===== src/rtl/cpu_pipe_pkg.sv =====
// cpu_pipe_pkg: shared EX->MEM pipeline types, default widths and skid-buffer state encoding
package cpu_pipe_pkg;
  localparam int XLEN_DEF = 32;
  localparam int RA_W_DEF = 5;
  typedef struct packed {
    logic [XLEN_DEF-1:0] result;
    logic [XLEN_DEF-1:0] store_data;
    logic [RA_W_DEF-1:0] rd;
    logic                reg_wr_en;
    logic                flag;
  } ex_mem_t;
  typedef enum logic [1:0] {EMPTY, FULL, SKID} skid_state_e;
endpackage


===== src/rtl/pipe_skid_buf.sv =====
// pipe_skid_buf: width-W valid/ready register with one-entry skid, registered in_ready, sync flush (ports: clk, rst, flush, in_valid/in_ready/in_data, out_valid/out_ready/out_data)
module pipe_skid_buf
  import cpu_pipe_pkg::*;
#(
  parameter int W = $bits(ex_mem_t)
) (
  input  logic         clk,
  input  logic         rst,
  input  logic         flush,
  input  logic         in_valid,
  output logic         in_ready,
  input  logic [W-1:0] in_data,
  output logic         out_valid,
  input  logic         out_ready,
  output logic [W-1:0] out_data
);
  skid_state_e st;
  logic [W-1:0] m, s;
  logic acc, drn;
  assign acc = in_valid & in_ready;
  assign drn = out_valid & out_ready;
  assign out_data = m;
  always_ff @(posedge clk) begin
    if (rst) begin
      st <= EMPTY;
      in_ready <= 1'b1;
      out_valid <= 1'b0;
      m <= '0;
      s <= '0;
    end else if (flush) begin
      st <= EMPTY;
      in_ready <= 1'b1;
      out_valid <= 1'b0;
    end else begin
      case (st)
        EMPTY: if (acc) begin
          st <= FULL;
          m <= in_data;
          out_valid <= 1'b1;
        end
        FULL: if (acc && drn) m <= in_data;
        else if (acc) begin
          st <= SKID;
          s <= in_data;
          in_ready <= 1'b0;
        end else if (drn) begin
          st <= EMPTY;
          out_valid <= 1'b0;
        end
        SKID: if (drn) begin
          st <= FULL;
          m <= s;
          in_ready <= 1'b1;
        end
        default: begin
          st <= EMPTY;
          in_ready <= 1'b1;
          out_valid <= 1'b0;
        end
      endcase
    end
  end
endmodule


===== src/rtl/ex_mem_skid_stage.sv =====
// ex_mem_skid_stage: EX->MEM boundary register with skid buffer, flush, rd==0 write gating and hazard forwarding tap (ports: clk, rst, flush, in_* from EX, out_* to MEM, fwd_* to hazard unit)
module ex_mem_skid_stage
  import cpu_pipe_pkg::*;
#(
  parameter int XLEN        = XLEN_DEF,
  parameter int RA_W        = RA_W_DEF,
  parameter bit ZERO_REG_WR = 1'b0
) (
  input  logic            clk,
  input  logic            rst,
  input  logic            flush,
  input  logic            in_valid,
  output logic            in_ready,
  input  logic [XLEN-1:0] in_result,
  input  logic [XLEN-1:0] in_store_data,
  input  logic [RA_W-1:0] in_rd,
  input  logic            in_reg_wr_en,
  input  logic            in_flag,
  output logic            out_valid,
  input  logic            out_ready,
  output logic [XLEN-1:0] out_result,
  output logic [XLEN-1:0] out_store_data,
  output logic [RA_W-1:0] out_rd,
  output logic            out_reg_wr_en,
  output logic            out_flag,
  output logic            fwd_valid,
  output logic [RA_W-1:0] fwd_rd,
  output logic [XLEN-1:0] fwd_data
);
  typedef struct packed {
    logic [XLEN-1:0] result;
    logic [XLEN-1:0] store_data;
    logic [RA_W-1:0] rd;
    logic            reg_wr_en;
    logic            flag;
  } ent_t;
  ent_t d, q;
  // x0 is hardwired; drop its write enable at capture unless explicitly allowed
  assign d = '{in_result, in_store_data, in_rd, in_reg_wr_en & (ZERO_REG_WR || in_rd != '0), in_flag};
  pipe_skid_buf #(.W($bits(ent_t))) u_buf (
    .clk      (clk),
    .rst      (rst),
    .flush    (flush),
    .in_valid (in_valid),
    .in_ready (in_ready),
    .in_data  (d),
    .out_valid(out_valid),
    .out_ready(out_ready),
    .out_data (q)
  );
  assign out_result     = q.result;
  assign out_store_data = q.store_data;
  assign out_rd         = q.rd;
  assign out_reg_wr_en  = q.reg_wr_en;
  assign out_flag       = q.flag;
  assign fwd_valid      = out_valid & q.reg_wr_en;
  assign fwd_rd         = q.rd;
  assign fwd_data       = q.result;
endmodule

===== config.mk =====
export PLATFORM = asap7
export DESIGN_NAME = ex_mem_skid_stage
export DESIGN_NICKNAME = d
export VERILOG_FILES = /design/src/rtl/cpu_pipe_pkg.sv /design/src/rtl/pipe_skid_buf.sv /design/src/rtl/ex_mem_skid_stage.sv
export SDC_FILE = /design/constraint.sdc
export NUM_CORES = 1
export LEC_CHECK = 0
export ABC_AREA = 1
export BUFFER_PORTS_ARGS = -buffer_cell BUFx2_ASAP7_75t_R
export CORE_MARGIN = 1.2
export CORE_UTILIZATION = 60
export CORNER = BC
export CTS_CLUSTER_DIAMETER = 15
export DETAILED_ROUTE_END_ITERATION = 6
export PLACE_DENSITY = 0.85
export SYNTH_ARGS = -nofsm -noshare
export SYNTH_HDL_FRONTEND = slang
export SYNTH_SLANG_ARGS = --single-unit

===== constraint.sdc =====
# times in ps, capacitances in fF
create_clock -name clk -period 480 [get_ports clk]
set_clock_uncertainty 5 [all_clocks]
set_input_delay 96 -clock clk [delete_from_list [all_inputs] [get_ports clk]]
set_output_delay 96 -clock clk [all_outputs]
set_load 0.5 [all_outputs]

==> flow_summary.json, run 1 <==
{
  "outcome": "finished clean",
  "max_freq_mhz": 3000,
  "wl_per_instance_um": 1.85,
  "post_cts_resized": 0,
  "fin_setup_tns_ps": 0,
  "die_height_um": 16.4,
  "synthToLayoutAreaGrowth_pct": 12.6,
  "routed_wirelength_mm": 2.15,
  "coreArea_um2": 193,
  "grt_start_max_net_pins": 76,
  "area_after_detailed_placement_um2": 127,
  "hpwl_mm": 1.47,
  "library_cells_used_by_synthesis": 19,
  "htree_num_levels": 4,
  "finalInstanceArea_um2": 133,
  "numCtsBuffers": 17,
  "post-route-drc-count": 0,
  "cts.repair_timing.setup_buffer_count": 0,
  "tightestPinTransition_ps": 196,
  "finalHoldViolCount": 0,
  "timing.setup.critical_path_class": "reg -> reg",
  "worst_hold_path.endpoint": "u_buf.out_data[10]$_SDFFE_PP0P_",
  "first_global_vias": 7382,
  "grt_pass1_wl_mm": 3.53,
  "synth_top_cells_by_area": "DFFHQNx1, NOR2x1, NAND2x2",
  "synthesized_area_divided_by_synthesized_cell_count_um2": 0.126,
  "synth_area_leader_cell": "DFFHQNx1",
  "cts.path.max_buffers": 2,
  "yosysWarningCount": 1,
  "timing.slew.headroom_pct": 38.6,
  "grt.overflow.total": 0,
  "postSynthNetCount": 1016,
  "synth.yosys.seq_area_share_pct": 36.0,
  "register_to_register_path_depth": 8,
  "tritoncts_clock_tree": "done",
  "drtAntennaViolNets": 0,
  "netlist.area_leader.share_pct": 36.0,
  "min_period_over_period_pct": 69.3,
  "peakVddDrop_mv": 3.28,
  "clk_root_buffer_cell": "BUFx4",
  "syn_inst": 940,
  "final.fill_count": 994,
  "crit_path_max_fanout": 56,
  "final_nets": 1128,
  "static-leakage-power_nw": 85.7,
  "final-setup-viol-count": 0,
  "fp-row-count": 51,
  "final-max-slew-violation-count": 0,
  "critical_path.reg2reg.startpoint": "u_buf.st[0]$_SDFFE_PP0P_",
  "initial_core_util_pct": 61.4,
  "critical_path_required_ps": 521,
  "vias": 7820,
  "fraction_of_layout_cells_with_a_size_suffix_above_1_pct": 42.6,
  "ys_dominant_reg_cell": "DFFHQNx1",
  "clk_latency_ps": 62,
  "grt.total_usage_pct": 9.98,
  "yosys-top-cells-count": "DFFHQNx1, NOR2x1, BUFx2",
  "drv.max_cap_violation_count": 0,
  "design.portCount": 187,
  "crit_path_start_kind": "flip-flop",
  "floorplan.die.width_um": 16.4,
  "place_congestion": 0.549,
  "finish.cell_count_without_fillers": 1167,
  "fp.dieArea_um2": 270,
  "clk_transition_reported_paths_ps": 13,
  "grt_setup_unrepaired": "no",
  "worstPathArrival_ps": 374,
  "r2r_slack_ps": 147,
  "power_density_nw_per_um2": 8780,
  "timing.rr.end": "u_buf.out_data[14]$_SDFFE_PP0P_",
  "antenna_cells": 0,
  "yosys_register_bits": 146,
  "starting_drt_drc_count": 151,
  "synth_area_um2": 118,
  "clock_sinks": 146,
  "cts.hold.buffers_added": 0,
  "ys_async_sr_fraction_pct": 0,
  "timing.hold.worst.class": "reg -> reg",
  "period_needed_ps": 333,
  "drt_pass1_iterations": 3,
  "port_buffers": 186,
  "layout.core_utilization_pct": 69.1,
  "dp_cell_count": 1135,
  "worst_setup_end_kind": "flip-flop",
  "min-delay-start": "u_buf.out_data[10]$_SDFFE_PP0P_",
  "holdPathStages": 3,
  "route.detailed.vias_per_inst": 6.70
}
-- where the power goes --
| group | switching, W | total [W] | internal (W) |
|---|---|---|---|
| Clock | 0.000195 | 0.000498 | 0.000302 |
| Combinational | 0.000108 | 0.000180 | 0.0000725 |
| Sequential | 0.00000708 | 0.000491 | 0.000484 |
| Total | 0.000310 | 0.00117 | 0.000859 |
-- worst max path at each step --
stage | startpoint | slack (ps) | to | cells after the start
global route | u_buf.st[0]$_SDFFE_PP0P_ | 144 | u_buf.out_data[14]$_SDFFE_PP0P_ | 8
finish | u_buf.st[0]$_SDFFE_PP0P_ | 147 | u_buf.out_data[14]$_SDFFE_PP0P_ | 8
floorplan | in_valid | 238 | u_buf.s[2]$_SDFFE_PP0P_ | 8
CTS | u_buf.st[0]$_SDFFE_PP0P_ | 166 | u_buf.out_data[16]$_SDFFE_PP0P_ | 8
global placement | in_valid | 156 | u_buf.s[21]$_SDFFE_PP0P_ | 8
detailed placement | in_valid | 152 | u_buf.s[35]$_SDFFE_PP0P_ | 8
-- cells in the final DEF (no fill, tap or decap), drive strengths merged --
cell type    n
OA21        70
AND2        72
CKINVDC      1
INV         93
MAJ          1
AOI21       77
AO21        73
NOR2       147
OAI21       77
BUF        223
DFFHQN     146
NAND2       84
OA211        1
-- cells by family (layout without fill, tap and decap cells) --
| family | count (synthesis) | after routing | share of synthesized area, % |
|---|---|---|---|
| compound gates | 298 | 298 | 26.7 |
| fa+ha+maj | 1 | 1 | 0.111 |
| buf+inv | 192 | 317 | 11.1 |
| flops | 146 | 146 | 36.0 |
| simple gates | 303 | 303 | 26.0 |
-- stage by stage --
step	worst slack, ps	hold slack (ps)	total power [W]
2_1_floorplan	238	37.7	0.000649
3_3_place_gp	156	38.2	0.000683
3_5_place_dp	152	38.4	0.000685
4_1_cts	166	38.8	0.00117
5_1_grt	144	39.7	0.00120
6_report	147	38.5	0.00117
-- critical path, cell delays in order (launching register included) --
cell and delay, ps:
DFFHQNx1 51, INVx1 24, NOR2x1 44, INVx3 58
BUFx6f 46, NOR2x1 13, AO21x1 17, NAND2x2 7
AOI21x1 10
-- state kept, by name, indices dropped and copies added, names as in the netlist --
signal,flops
u_buf.in_ready,1
u_buf.out_valid,1
u_buf.s,71
u_buf.out_data,71
u_buf.st,2
-- area by class of cell --
class | count | area [µm²] | area share (%)
tap | 102 | 2.97 | 2.23
clock buffer | 25 | 5.04 | 3.79
timing repair buffer | 198 | 15.1 | 11.3
clock inverter | 7 | 0.875 | 0.657
inverter | 87 | 3.92 | 2.95
sequential | 146 | 42.6 | 32.0
multi-input combinational | 602 | 62.6 | 47.1
-- metal layers --
metal	track usage (%)	wire length, µm
M3	18.2	955
M5	3.53	106
M7	0	0
M2	23.5	864
M4	3.80	228
M6	0	0
(Power assumes the default switching activity.)
==> run 2, diff against run 1 <==
--- a/config.mk
+++ b/config.mk
@@ -5,14 +5,14 @@
 export SDC_FILE = /design/constraint.sdc
 export NUM_CORES = 1
 export LEC_CHECK = 0
-export ABC_AREA = 1
+export ABC_AREA = 0
 export BUFFER_PORTS_ARGS = -buffer_cell BUFx2_ASAP7_75t_R
 export CORE_MARGIN = 1.2
-export CORE_UTILIZATION = 60
+export CORE_UTILIZATION = 51
 export CORNER = BC
 export CTS_CLUSTER_DIAMETER = 15
 export DETAILED_ROUTE_END_ITERATION = 6
-export PLACE_DENSITY = 0.85
+export PLACE_DENSITY = 0.77
 export SYNTH_ARGS = -nofsm -noshare
 export SYNTH_HDL_FRONTEND = slang
 export SYNTH_SLANG_ARGS = --single-unit
==> constraint.sdc (replaced) <==
# times in ps, capacitances in fF
create_clock -name clk -period 276 [get_ports clk]
set_clock_uncertainty 5 [all_clocks]
set_input_delay 55.2 -clock clk [delete_from_list [all_inputs] [get_ports clk]]
set_output_delay 55.2 -clock clk [all_outputs]
set_load 0.5 [all_outputs]
==> run 2 against run 1 <==
Maximum frequency grew 44%. Clock power grew 65%. Combinational power grew 82%. Worst hold slack lost 30 ps. Total power grew 73%. Cell count shrank 5.1%. Design area shrank 2.6%. Wire length grew 21%. Highest routed layer unchanged.
==> flow_summary.json, run 2 <==
{
  "first_global_vias": 7936,
  "final-setup-viol-count": 0,
  "crit_path_start": "u_buf.st[1]$_SDFFE_PP0P_",
  "synth_area_leader_cell": "DFFHQNx1",
  "crit_path_max_fanout": 46,
  "p_sw_share_pct": 23.3,
  "tightestPinTransition_ps": 101,
  "initial_core_util_pct": 52.6,
  "synth.yosys.seq_area_share_pct": 37.4,
  "starting_drt_drc_count": 233,
  "drv.max_cap_violation_count": 0,
  "seq_power_share_pct": 43.0,
  "most-common-layout-cells": "BUFx2, INVx1, DFFHQNx1, OA211x2, AND3x1",
  "post_cts_resized": 0,
  "hpwl_mm": 1.67,
  "synth_top_cells_by_area": "DFFHQNx1, OA211x2, AO211x2",
  "netlist.area_leader.share_pct": 37.4,
  "post-route-drc-count": 0,
  "synth_most_common_cell": "INVx1",
  "critical_path.reg2reg.startpoint": "u_buf.st[1]$_SDFFE_PP0P_",
  "place_congestion": 0.550,
  "worst_setup_end_kind": "flip-flop",
  "floorplan.die.width_um": 17.3,
  "drtAntennaViolNets": 0,
  "crit_path_start_kind": "flip-flop",
  "static-leakage-power_nw": 77.4,
  "finalHoldViolCount": 0,
  "grt.overflow.total": 0,
  "power_density_nw_per_um2": 15600,
  "vias": 8600,
  "min_period_over_period_pct": 83.7,
  "routed_wirelength_mm": 2.61,
  "syn_inst": 883,
  "fp.dieArea_um2": 301,
  "global_route.usage.m4_pct": 3.40,
  "clk_latency_ps": 63,
  "cts.path.max_buffers": 2,
  "drt_pass1_iterations": 4,
  "grt_start_max_net_pins": 57,
  "synth_area_um2": 114,
  "yosysWarningCount": 1,
  "critical_path_required_ps": 324,
  "ys_async_sr_fraction_pct": 0,
  "period_needed_ps": 231,
  "clk_transition_reported_paths_ps": 11,
  "fin_setup_tns_ps": 0,
  "peakVddDrop_mv": 5.32,
  "pwr-share-clk_pct": 40.9,
  "synth_comb_area_leader": "compound AO/OA/AOI/OAI gates",
  "coreArea_um2": 217,
  "outcome": "finished clean",
  "grt_pass1_wl_mm": 4.06,
  "grt_use_m3_pct": 20.2,
  "tritoncts_clock_tree": "done",
  "wl_per_instance_um": 2.35,
  "antenna_cells": 0,
  "final.fill_count": 1102,
  "htree_num_levels": 4,
  "switching_power_w": 0.000470,
  "worstPathArrival_ps": 279,
  "share_comb_of_total_power_pct": 16.2,
  "die_height_um": 17.3,
  "min-delay-start": "rst",
  "clock_sinks": 146,
  "routing_layer_with_the_top_usage_in_global_route": "M2",
  "area_fraction_in_compound_gates_after_synthesis_pct": 36.0,
  "grt_setup_unrepaired": "no",
  "max_freq_mhz": 4330,
  "timing.slew.headroom_pct": 68.3,
  "synthToLayoutAreaGrowth_pct": 13.8,
  "m2_usage_pct": 23.9,
  "yosys-top-cells-count": "INVx1, DFFHQNx1, OA211x2",
  "power.internal_w": 0.00155,
  "fraction_of_layout_cells_with_a_size_suffix_above_1_pct": 47.9,
  "fp-row-count": 54,
  "ys_dominant_reg_cell": "DFFHQNx1",
  "p_total_w": 0.00202,
  "numCtsBuffers": 17,
  "clk_root_buffer_cell": "BUFx4",
  "yosys_register_bits": 146,
  "grt.total_usage_pct": 10.3,
  "timing.hold.worst.class": "in -> reg",
  "route.detailed.vias_per_inst": 7.77,
  "layout.cells.most_common": "BUFx2",
  "design.portCount": 187,
  "timing.setup.critical_path_class": "reg -> reg",
  "xor_and_xnor_fraction_of_the_mapped_netlist_area_pct": 0,
  "fraction_of_the_mapped_netlist_area_in_adder_cells_pct": 0,
  "port_buffers": 186,
  "postSynthNetCount": 959,
  "final_nets": 1063,
  "final-max-slew-violation-count": 0,
  "library_cells_used_by_synthesis": 23,
  "synth-simple-area-share_pct": 12.2,
  "synthesized_area_divided_by_synthesized_cell_count_um2": 0.129
}
-- run 2: final cells by class --
| type | count | area [µm²] | share of cell area [%] |
|---|---|---|---|
| multi-input cells | 457 | 55.2 | 42.6 |
| flip-flops and latches | 146 | 42.6 | 32.9 |
| repair buffers | 215 | 16.6 | 12.8 |
| inverters | 150 | 6.63 | 5.12 |
| clock buffers | 30 | 5.29 | 4.08 |
| well taps | 108 | 3.15 | 2.43 |
| clock inverters | 1 | 0.0729 | 0.0563 |
-- run 2: worst max-delay path: stages, from the launching register on --
cell	delay, ps
DFFHQNx1	52
INVx2	15
BUFx3	35
NAND2x2	20
BUFx6f	20
AO21x1	23
OA211x2	18
-- run 2: final timing paths --
kind	endpoint	slack [ps]	cells past startpoint
setup reg to reg	u_buf.out_data[67]$_SDFFE_PP0P_	45	6
setup / recovery	u_buf.out_data[67]$_SDFFE_PP0P_	45	6
hold / removal	u_buf.s[1]$_SDFFE_PP0P_	9	3
hold reg to reg	u_buf.s[1]$_SDFFE_PP0P_	40	3
-- run 2: power groups by stage --
stage	Sequential, W	Clock (W)	Combinational (W)
CTS	0.000867	0.000828	0.000329
global placement	0.000890	0	0.000324
floorplan	0.000888	0	0.000246
global route	0.000867	0.000853	0.000343
detailed placement	0.000890	0	0.000327
finish	0.000867	0.000824	0.000327
-- run 2: metrics by stage --
step | hold WS (ps) | util (%) | worst slack (ps) | cells | area [µm²]
floorplan | 37.0 | - | 79.9 | 883 | 114
global placement | 38.5 | 57.3 | 46.0 | 1075 | 124
detailed placement | 38.9 | 57.3 | 45.1 | 1075 | 124
CTS | 7.52 | 59.9 | 62.2 | 1107 | 130
global route | 5.95 | 59.9 | 53.7 | 1107 | 130
finish | 8.85 | 59.9 | 44.9 | 1107 | 130
-- run 2: logic make-up (layout without fill, tap and decap cells) --
family                 after synthesis  after routing
buffers and inverters              280            396
DFF                                146            146
AOI/OAI and AO/OA                  299            299
and+or+nand+nor                    158            158
-- run 2: routing by layer --
layer,vias up,routed length (µm)
M7,-,0
M6,0,0
M5,0,97
M4,116,261
M3,633,1240
M2,4591,1010
M1,3260,-
-- run 2: timing repair --
action,CTS,global route
endpoints found under the hold margin,1,0
hold buffers,1,0
setup buffers,0,0
